## config.mk

```make
export PLATFORM = ihp-sg13g2
export DESIGN_NAME = bk_nibble_accumulator
export DESIGN_NICKNAME = d
export VERILOG_FILES = /design/src/rtl/bk_nibble_accumulator.sv
export SDC_FILE = /design/constraint.sdc
export NUM_CORES = 1
export LEC_CHECK = 0
export BUFFER_PORTS_ARGS = -buffer_cell sg13g2_buf_1
export CAP_MARGIN = 30
export CORE_MARGIN = 35
export CORE_UTILIZATION = 50
export DETAILED_ROUTE_END_ITERATION = 8
export PLACE_DENSITY = 0.74
export SLEW_MARGIN = 20
export SYNTH_ARGS = -nofsm -noshare
export SYNTH_HDL_FRONTEND = slang
export SYNTH_SLANG_ARGS = --single-unit
```

## constraint.sdc

```tcl
create_clock -name clk -period 1.9 [get_ports clk]
set_clock_uncertainty 0.15 [all_clocks]
set_input_delay 0.095 -clock clk [delete_from_list [all_inputs] [get_ports clk]]
set_output_delay 0.095 -clock clk [all_outputs]
set_load 0.02 [all_outputs]
```

## src/rtl/bk_nibble_accumulator.sv

```systemverilog
// bk_nibble_accumulator
//
// Accumulates a stream of operands into a W-bit running sum (W = 4*NIBBLES).
// A single 4-bit add slice (a + b + carry-in) is reused over NIBBLES cycles
// for each operand, least-significant nibble first.
//
// Ports:
//   clk        clock; all state changes on its rising edge
//   rst_n      synchronous active-low reset
//   ena        design enable; low freezes all state (out_valid forced to 0)
//   clr        clear accumulator and overflow flag (honoured only when idle)
//   in_valid   operand valid
//   in_data    operand, W bits
//   in_ready   combinational: ena & ~clr & idle
//   acc_out    accumulator value (partial while busy)
//   out_valid  one-cycle strobe: accumulation complete
//   ovf        sticky carry-out of bit W-1
//   busy       combinational: add in progress

module bk_nibble_accumulator #(
    parameter int unsigned NIBBLES = 3
) (
    input  logic                 clk,
    input  logic                 rst_n,
    input  logic                 ena,
    input  logic                 clr,
    input  logic                 in_valid,
    input  logic [4*NIBBLES-1:0] in_data,
    output logic                 in_ready,
    output logic [4*NIBBLES-1:0] acc_out,
    output logic                 out_valid,
    output logic                 ovf,
    output logic                 busy
);

    localparam int unsigned W    = 4 * NIBBLES;
    localparam int unsigned IdxW = (NIBBLES > 2) ? $clog2(NIBBLES) : 1;
    localparam logic [IdxW-1:0] LastIdx = IdxW'(NIBBLES - 1);

    typedef enum logic [0:0] {StIdle, StAdd} state_e;

    state_e          state_q, state_d;
    logic [W-1:0]    acc_q, acc_d;
    logic [W-1:0]    opnd_q, opnd_d;
    logic [IdxW-1:0] idx_q, idx_d;
    logic            carry_q, carry_d;
    logic            ovf_q, ovf_d;
    logic            out_valid_q, out_valid_d;

    logic [3:0] acc_nib, opnd_nib;
    logic [4:0] sum;

    // Shared nibble slice, selected by the current nibble index.
    assign acc_nib  = acc_q[4*idx_q +: 4];
    assign opnd_nib = opnd_q[4*idx_q +: 4];
    assign sum      = 5'(acc_nib) + 5'(opnd_nib) + 5'(carry_q);

    assign in_ready  = ena & ~clr & (state_q == StIdle);
    assign busy      = (state_q == StAdd);
    assign acc_out   = acc_q;
    assign ovf       = ovf_q;
    assign out_valid = out_valid_q;

    always_comb begin
        state_d     = state_q;
        acc_d       = acc_q;
        opnd_d      = opnd_q;
        idx_d       = idx_q;
        carry_d     = carry_q;
        ovf_d       = ovf_q;
        // Strobe defaults low, which also covers the ena-low case.
        out_valid_d = 1'b0;

        if (ena) begin
            unique case (state_q)
                StIdle: begin
                    if (clr) begin
                        acc_d = '0;
                        ovf_d = 1'b0;
                    end else if (in_valid) begin
                        opnd_d  = in_data;
                        idx_d   = '0;
                        carry_d = 1'b0;
                        state_d = StAdd;
                    end
                end
                StAdd: begin
                    acc_d[4*idx_q +: 4] = sum[3:0];
                    carry_d             = sum[4];
                    if (idx_q == LastIdx) begin
                        state_d     = StIdle;
                        out_valid_d = 1'b1;
                        ovf_d       = ovf_q | sum[4];
                        carry_d     = 1'b0;
                        idx_d       = '0;
                    end else begin
                        idx_d = idx_q + 1'b1;
                    end
                end
                default: state_d = StIdle;
            endcase
        end
    end

    always_ff @(posedge clk) begin
        if (!rst_n) begin
            state_q     <= StIdle;
            acc_q       <= '0;
            opnd_q      <= '0;
            idx_q       <= '0;
            carry_q     <= 1'b0;
            ovf_q       <= 1'b0;
            out_valid_q <= 1'b0;
        end else begin
            state_q     <= state_d;
            acc_q       <= acc_d;
            opnd_q      <= opnd_d;
            idx_q       <= idx_d;
            carry_q     <= carry_d;
            ovf_q       <= ovf_d;
            out_valid_q <= out_valid_d;
        end
    end

endmodule

```

After elaboration in Yosys (flattened, before gate mapping)
Cells that the tools add are included.
{ "word_totals": {"reg_bits": 30, "in_bits": 17, "output_inout_bits": 16} }
{ "op_classes": {"n_addsub": 4, "n_eq_ne": 5, "n_shift": 4, "n_mux": 19, "n_bitwise": 5, "n_reduce_logical": 5} }
{ "op_table": {"columns": ["operator", "n"], "rows": [
  ["$neg 4->34", 1],
  ["$shift 4x34->12 const A", 1],
  ["$shiftx 4x34->12", 1],
  ["$pmux 12 s2", 1],
  ["$shiftx 12x5->4", 2],
  ["$bwmux 12", 1],
  ["$mux 12", 1],
  ["$mux 1", 9],
  ["$reduce_and 3->1", 3],
  ["$mux 2", 3],
  ["$ne 2x2->1 const B", 3],
  ["$pmux 1 s2", 3],
  ["$add 4x4->5", 1],
  ["$add 5x1->5", 1],
  ["$pmux 2 s2", 1],
  ["$reduce_and 4->1", 1],
  ["$add 2x1->2 const B", 1],
  ["$and 1x1->1", 2],
  ["$eq 2x2->1 const B", 1],
  ["$ne 2x1->1 const B", 1],
  ["$not 1->1", 2],
  ["$reduce_and 2->1", 1],
  ["$or 1x1->1", 1]
]} }

Depth between registers and ports, before layout
Gate-level depths: netlist of run 1.
{ "logic_depth": {"depth_word": 6, "mapped_depth": 9} }

Worst setup path before layout of run 1
Ideal clock, no wire load.
{ "synth_timing": {"path_kind": "flip-flop to flip-flop", "startpoint": "register idx_q[1]", "endpoint": "register ovf_q (netlist: ovf)", "setup_ps": 117, "arrival_ps": 1136, "t_required_ps": 1633, "slack_ps": 497, "stages_incl_launch_ff": 10, "path_buffers": 3, "period_less_slack_ps": 1403, "cell_sequence": "dfrbpq_1 > buf_16 > nor2b_2 > buf_8 > a21oi_2 > a221oi_1 > o21ai_1 > buf_4 > a21oi_2 > a21o_1"} }
{ "synth_between": {"elab_chain_len": 6} }
{ "synth_rtl": {"columns": ["element", "line", "source"], "rows": [
  ["from (decl)", "45", "logic [IdxW-1:0] idx_q, idx_d;"],
  ["from (signal assigned)", "118", "idx_q <= idx_d;"],
  ["$shiftx 12x5->4, on equally long branches", "54, 55", null],
  ["$add 4x4->5", "56", "assign sum = 5'(acc_nib) + 5'(opnd_nib) + 5'(carry_q);"],
  ["$add 5x1->5", "56", null],
  ["$or 1x1->1", "93", "ovf_d = ovf_q | sum[4];"],
  ["$mux 1", "90", "if (idx_q == LastIdx) begin"],
  ["$pmux 1 s2", "75", "unique case (state_q)"],
  ["to (signal assigned)", "120", "ovf_q <= ovf_d;"],
  ["to (decl)", "47", "logic ovf_q, ovf_d;"]
]} }
Parallel ways exist; a longest one is shown, timed or not. The select of a mux whose other input is x is not followed.
A chain may end at the register's enable or synchronous reset.

Worst setup path in the final report of run 1
{ "layout_timing": {"startpoint": "register idx_q[0]", "endpoint": "register acc_q[7] (netlist: acc_out[7])"} }
{ "layout_between": {"elab_chain_len": 6} }
{ "layout_rtl": {"columns": ["element", "line", "source"], "rows": [
  ["$shiftx 12x5->4, on equally long branches", "54, 55", null],
  ["$add 4x4->5", "56", null],
  ["$add 5x1->5", "56", null],
  ["$shiftx 4x34->12", "88", "acc_d[4*idx_q +: 4] = sum[3:0];"],
  ["$bwmux 12 *", "88", null],
  ["$pmux 12 s2 *", "75", null],
  ["to (signal assigned)", "108", "acc_q <= '0;"],
  ["to (signal assigned)", "116", "acc_q <= acc_d;"],
  ["to (decl)", "43", "logic [W-1:0] acc_q, acc_d;"]
]} }
Mark *: on every way between the ends. The rest lies on a longest branch, timed or not.

==> impl_metrics.env, run 1 <==
export IMPL_track_usage_pct=3.97
export IMPL_power_density_nw_per_um2=335
export IMPL_drt_pass1_iterations=4
export IMPL_final_cells=279
export IMPL_hold_class="input port to register"
export IMPL_synth_area_per_cell_um2=16.2
export IMPL_viasPerCell=5.37
export IMPL_holdBufCountCts=12
export IMPL_dp_slack_ns=0.123
export IMPL_synth_top_cell_by_area="dfrbpq_1"
export IMPL_post_drt_wl_per_cell_um=22.8
export IMPL_gr_total_overflow=0
export IMPL_max_freq_mhz=558
export IMPL_clock_latency_ns=0.22
export IMPL_p_clk_share_pct=25.5
export IMPL_yosysWarnings=1
export IMPL_synth_cell_types=29
export IMPL_drive_gt1_share_pct=5.38
export IMPL_dp_hpwl_um=4970
export IMPL_die_y_um=149
export IMPL_port_buffers=32
export IMPL_multi_input_area_um2=1460
export IMPL_pwr_share_comb_pct=6.5
export IMPL_power_static_leakage_nw=149
export IMPL_outcome="completed"
export IMPL_register_area_um2=1470
export IMPL_grt_first_pass_wirelength_um=9710
export IMPL_fin_crit_sh_pct=94.3
export IMPL_cts_clk_slew_worst_paths_ns=0.04
export IMPL_synth_top_area_share_pct=46.7
export IMPL_cp_data_arrival_time_ns=1.74
export IMPL_diodes=0
export IMPL_p_sw_uw=199
export IMPL_cp_required_ns=1.85
export IMPL_tns_ns=0
export IMPL_numClockSinks=30
export IMPL_hold_viol_final=0
export IMPL_tapCellCount=0
export IMPL_die_area_um2=22300
export IMPL_seq_area_frac_synth_pct=46.7
export IMPL_initial_utilization_pct=52.6
export IMPL_swShare_pct=15.5
export IMPL_maxSlewViolCount=0
export IMPL_cts_tree="built"
export IMPL_grt_pass1_vias=1528
export IMPL_area_delta_synth_final_pct=21.6
export IMPL_cap_violations=0
export IMPL_grt_max_degree=9
export IMPL_cts_setup_buffers=0
export IMPL_drv_fanout=0
export IMPL_layout_setup_ws_ns=0.108
export IMPL_netlist_area_um2=3150
export IMPL_ir_drop_uv=2700
export IMPL_synth_area_leaders="dfrbpq_1 (47%), nand2_1 (7.1%), a21oi_1 (4.6%)"
export IMPL_cts_resized=0
export IMPL_numCtsBuffers=9
export IMPL_clockBufferDepth=2
export IMPL_antenna_found_initial=0
export IMPL_cp_end_kind="register"
export IMPL_core_um2=5990
export IMPL_antenna_left=0
export IMPL_synth_seq_cells=30
export IMPL_crit_type="register to register"
export IMPL_die_width_um=149
export IMPL_p_total_mw=1.28
export IMPL_seqPwrFrac_pct=68.0
export IMPL_intPower_mw=1.08
export IMPL_drc=0
export IMPL_worst_pin_slew_ns=0.408
export IMPL_rsz0062_at_grt="false"
export IMPL_start_kind="register"
export IMPL_syn_inst=194
export IMPL_crit_fanout=8
export IMPL_setup_viol=0
export IMPL_dr_total_vias=1498
export IMPL_holdWs_ns=0.0360
export IMPL_layout_nets=296
export IMPL_fillers=329
export IMPL_pin_count=33
export IMPL_min_period_ns=1.79
export IMPL_max_slew_margin_pct=83.7
export IMPL_drt_iter0_drc=88
export IMPL_gp_congestion=0.498
export IMPL_totalWireLength_um=6360
export IMPL_synth_flop_cell="dfrbpq_1"
export IMPL_dp_cells=256
export IMPL_cts_root_buf="buf_4"
export IMPL_htree_levels=3
export IMPL_rows=20
==> final cells by class <==
cell class / count / area share, %
Multi-Input combinational cell: 147 / 38.1
Tie cell: 30 / 5.69
Inverter: 6 / 0.900
Sequential cell: 30 / 38.4
Timing Repair Buffer: 55 / 13.3
Clock inverter: 2 / 0.284
Clock buffer: 9 / 3.41
==> power groups by stage <==
stage / Combinational [mW] / Clock [mW] / Sequential, mW
global route: 0.0926 / 0.358 / 0.871
global placement: 0.0658 / 0 / 0.881
CTS: 0.0815 / 0.334 / 0.871
finish: 0.0837 / 0.326 / 0.871
detailed placement: 0.0668 / 0 / 0.881
floorplan: 0.0502 / 0 / 0.880
==> cells in the mapped netlist (all sizes together), types with 8 or more instances <==
library cell,instances
a21oi,18
a22oi,10
buf,10
dfrbpq,30
mux2,10
nand2,31
nand2b,14
nand3,8
nor2,13
o21ai,13
==> cell usage in the layout, fill, tap and decap left out, types with 5 or more instances in the layout <==
cell           Yosys  layout
a21o_1             6       6
a21oi_1           16      16
a22oi_1           10      10
buf_1              5      43
buf_4              2       9
dfrbpq_1          30      30
dlygate4sd3_1      0      12
inv_1              5       7
mux2_1             8       8
nand2_1           31      31
nand2b_1          14      14
nand3_1            8       8
nor2_1            13      13
nor2b_1            5       5
o21ai_1           13      13
tiehi              1      30
xnor2_1            6       6
==> sequential cells by signal, indices dropped and copies added, names as in the netlist <==
| signal | flops |
|---|---|
| acc_out | 12 |
| opnd_q | 12 |
| idx_q | 2 |
| busy | 1 |
| carry_q | 1 |
| out_valid | 1 |
| ovf | 1 |
==> metal layers <==
layer   wire (um)  up-vias  track usage [%]  part of all wire, %
Metal5          0        -                0                    0
Metal1          -      828                -                    -
Metal3       2790       30             6.30                   44
Metal2       3440      640             9.99                   54
Metal4        133        0                0                  2.1
==> critical path: stages, from the launching register on <==
cell,delay [ns]
dfrbpq_1,0.28
buf_1,0.16
mux2_1,0.18
a22oi_1,0.18
nor2_1,0.10
o21ai_1,0.35
a21o_1,0.21
nand3_1,0.07
==> stage by stage <==
stage,instance area (um^2),util [%]
2_1_floorplan,3360,-
3_3_place_gp,3490,58.3
3_5_place_dp,3490,58.3
4_1_cts,3830,63.9
5_1_grt,3830,63.9
6_report,3830,63.9
==> path summary, 6_finish.rpt <==
kind | from | cells past startpoint | slack [ns] | endpoint
worst min register to register | acc_out[9]$_SDFFE_PN0P_ | 2 | 0.15 | acc_out[9]$_SDFFE_PN0P_
worst max register to register | idx_q[0]$_SDFFE_PN0P_ | 7 | 0.11 | acc_out[7]$_SDFFE_PN0P_
worst min-delay path | ena | 5 | 0.04 | idx_q[1]$_SDFFE_PN0P_
worst max-delay path | idx_q[0]$_SDFFE_PN0P_ | 7 | 0.11 | acc_out[7]$_SDFFE_PN0P_
==> cell families after synthesis <==
logic type	after synthesis	synth area share (%)
other	1	0.231
and+or+nand+nor	81	21.1
muxes	10	5.88
DFF	30	46.7
AOI/OAI and AO/OA	49	16.1
xor gates and xnor gates	7	3.23
buffers and inverters	16	6.80
Power figures use the tool's default switching activity.
==> inputs of run 2 (changes only) <==
- CORE_UTILIZATION: 50 -> 56
- PLACE_DENSITY: 0.74 -> 0.82
==> impl_metrics.env, run 2 (synthesis gave the netlist of run 1 again) <==
export IMPL_tapCellCount=0
export IMPL_htree_levels=3
export IMPL_post_route_cell_area_um2=3840
export IMPL_gp_congestion=0.512
export IMPL_path_delay_family="compound AO/OA/AOI/OAI gates"
export IMPL_grt_first_pass_wirelength_um=9770
export IMPL_post_drt_wl_per_cell_um=21.9
export IMPL_p_total_mw=1.28
export IMPL_wl_metal4_um=186
export IMPL_crit_chain="nor2b_2 -> buf_1 -> a22oi_1 -> a221oi_1 -> o21ai_1 -> a21o_1 -> nand3_1"
export IMPL_drt_pass1_iterations=4
export IMPL_cp_end_kind="register"
export IMPL_wl_metal2_um=3310
export IMPL_die_y_um=145
export IMPL_totalWireLength_um=6160
export IMPL_hold_viol_final=0
export IMPL_max_slew_margin_pct=85.1
export IMPL_hold_class="input port to register"
export IMPL_antenna_found_initial=0
export IMPL_final_common_cell="buf_1"
export IMPL_fillers=265
export IMPL_worst_pin_slew_ns=0.374
export IMPL_area_delta_synth_final_pct=22.1
export IMPL_cp_data_arrival_time_ns=1.66
export IMPL_drc=0
export IMPL_grt_max_degree=9
export IMPL_numClockSinks=30
export IMPL_timing_rr_start="idx_q[0]$_SDFFE_PN0P_"
export IMPL_die_area_um2=21000
export IMPL_numCtsBuffers=9
export IMPL_antenna_left=0
export IMPL_core_um2=5380
export IMPL_initial_utilization_pct=58.5
export IMPL_r2r_cells=7
export IMPL_r2r_end="acc_out[11]$_SDFFE_PN0P_"
export IMPL_wl_metal3_um=2660
export IMPL_clock_latency_ns=0.21
export IMPL_routed_top_layer="Metal5"
export IMPL_layout_nets=298
export IMPL_cts_setup_buffers=0
export IMPL_rsz0062_at_grt="false"
export IMPL_drv_fanout=0
export IMPL_cts_root_buf="buf_4"
export IMPL_path_buf_inv=1
export IMPL_grt_pass1_vias=1548
export IMPL_whs_endpoint="busy$_SDFFE_PN0P_"
export IMPL_dr_total_vias=1504
export IMPL_clockBufferDepth=2
export IMPL_hold_depth=5
export IMPL_holdWs_ns=0.0617
export IMPL_pin_count=33
export IMPL_crit_fanout=8
export IMPL_cts_clk_slew_worst_paths_ns=0.04
export IMPL_ir_drop_uv=4010
export IMPL_final_cells=281
export IMPL_max_freq_mhz=584
export IMPL_dp_cells=258
export IMPL_start_kind="register"
export IMPL_cts_tree="built"
export IMPL_slowest_stage="o21ai_1"
export IMPL_rows=19
export IMPL_die_width_um=145
export IMPL_r2r_slack_ns=0.19
export IMPL_viasPerCell=5.35
export IMPL_place_area_um2=3510
export IMPL_drt_iter0_drc=65
export IMPL_tns_ns=0
export IMPL_hold_start="ena"
export IMPL_dp_hpwl_um=4800
export IMPL_outcome="completed"
export IMPL_track_usage_pct=4.07
export IMPL_layout_common_cells="buf_1 (45), nand2_1 (31), dfrbpq_1 (30), tiehi (30), a21oi_1 (16)"
export IMPL_drive_gt1_share_pct=5.34
export IMPL_cp_required_ns=1.85
export IMPL_cap_violations=0
export IMPL_port_buffers=32
export IMPL_diodes=0
export IMPL_power_static_leakage_nw=114
export IMPL_maxSlewViolCount=0
export IMPL_slowest_delay_ns=0.36
export IMPL_crit_type="register to register"
export IMPL_setup_viol=0
export IMPL_min_period_ns=1.71
export IMPL_gr_total_overflow=0
export IMPL_fin_crit_sh_pct=90.2
export IMPL_power_density_nw_per_um2=334
-- run 2: area by class of cell --
type                    count  area, um^2  share of cell area [%]
clock inverters             2        10.9                   0.283
flip-flops and latches     30        1470                    38.2
tie cells                  30         218                    5.67
clock buffers               9         131                    3.40
inverters                   6        34.5                   0.897
multi-input cells         147        1460                    37.9
repair buffers             57         523                    13.6
-- run 2: worst max path at each step --
stage | slack (ns) | to | from | cells past startpoint
after CTS | 0.20 | acc_out[11]$_SDFFE_PN0P_ | idx_q[0]$_SDFFE_PN0P_ | 7
after global placement | 0.25 | acc_out[11]$_SDFFE_PN0P_ | idx_q[0]$_SDFFE_PN0P_ | 6
after global routing | 0.05 | acc_out[3]$_SDFFE_PN0P_ | idx_q[0]$_SDFFE_PN0P_ | 7
final | 0.19 | acc_out[11]$_SDFFE_PN0P_ | idx_q[0]$_SDFFE_PN0P_ | 7
after floorplan | 0.50 | ovf$_SDFFE_PN0P_ | idx_q[1]$_SDFFE_PN0P_ | 9
after detailed placement | 0.20 | acc_out[11]$_SDFFE_PN0P_ | idx_q[0]$_SDFFE_PN0P_ | 7
-- run 2: tightest hold or removal path, cell delays in order --
cell,delay (ns)
buf_1,0.06
nand2_1,0.05
nor2b_1,0.08
nor2_1,0.07
nor2_1,0.03
-- run 2: report_power, final --
part | switching (mW) | internal [mW] | total (mW)
sequential | 0.00522 | 0.866 | 0.871
combinational | 0.0434 | 0.0402 | 0.0837
clock | 0.151 | 0.176 | 0.327
-- run 2: what timing repair did --
| item | CTS | global route |
|---|---|---|
| resized for setup | 0 | 0 |
| hold buffers | 12 | 0 |
| endpoints found under the hold margin | 12 | 0 |
-- run 2: metrics by stage --
step           setup WS [ns]  util (%)
2_1_floorplan          0.497         -
3_3_place_gp           0.246      65.2
3_5_place_dp           0.204      65.2
4_1_cts                0.198      71.5
5_1_grt               0.0519      71.5
6_report               0.187      71.5
-- run 2: per-layer routing --
layer   vias up  track usage (%)
Metal5        -                0
Metal2      642             10.3
Metal3       31             6.41
Metal1      829                -
Metal4        2                0
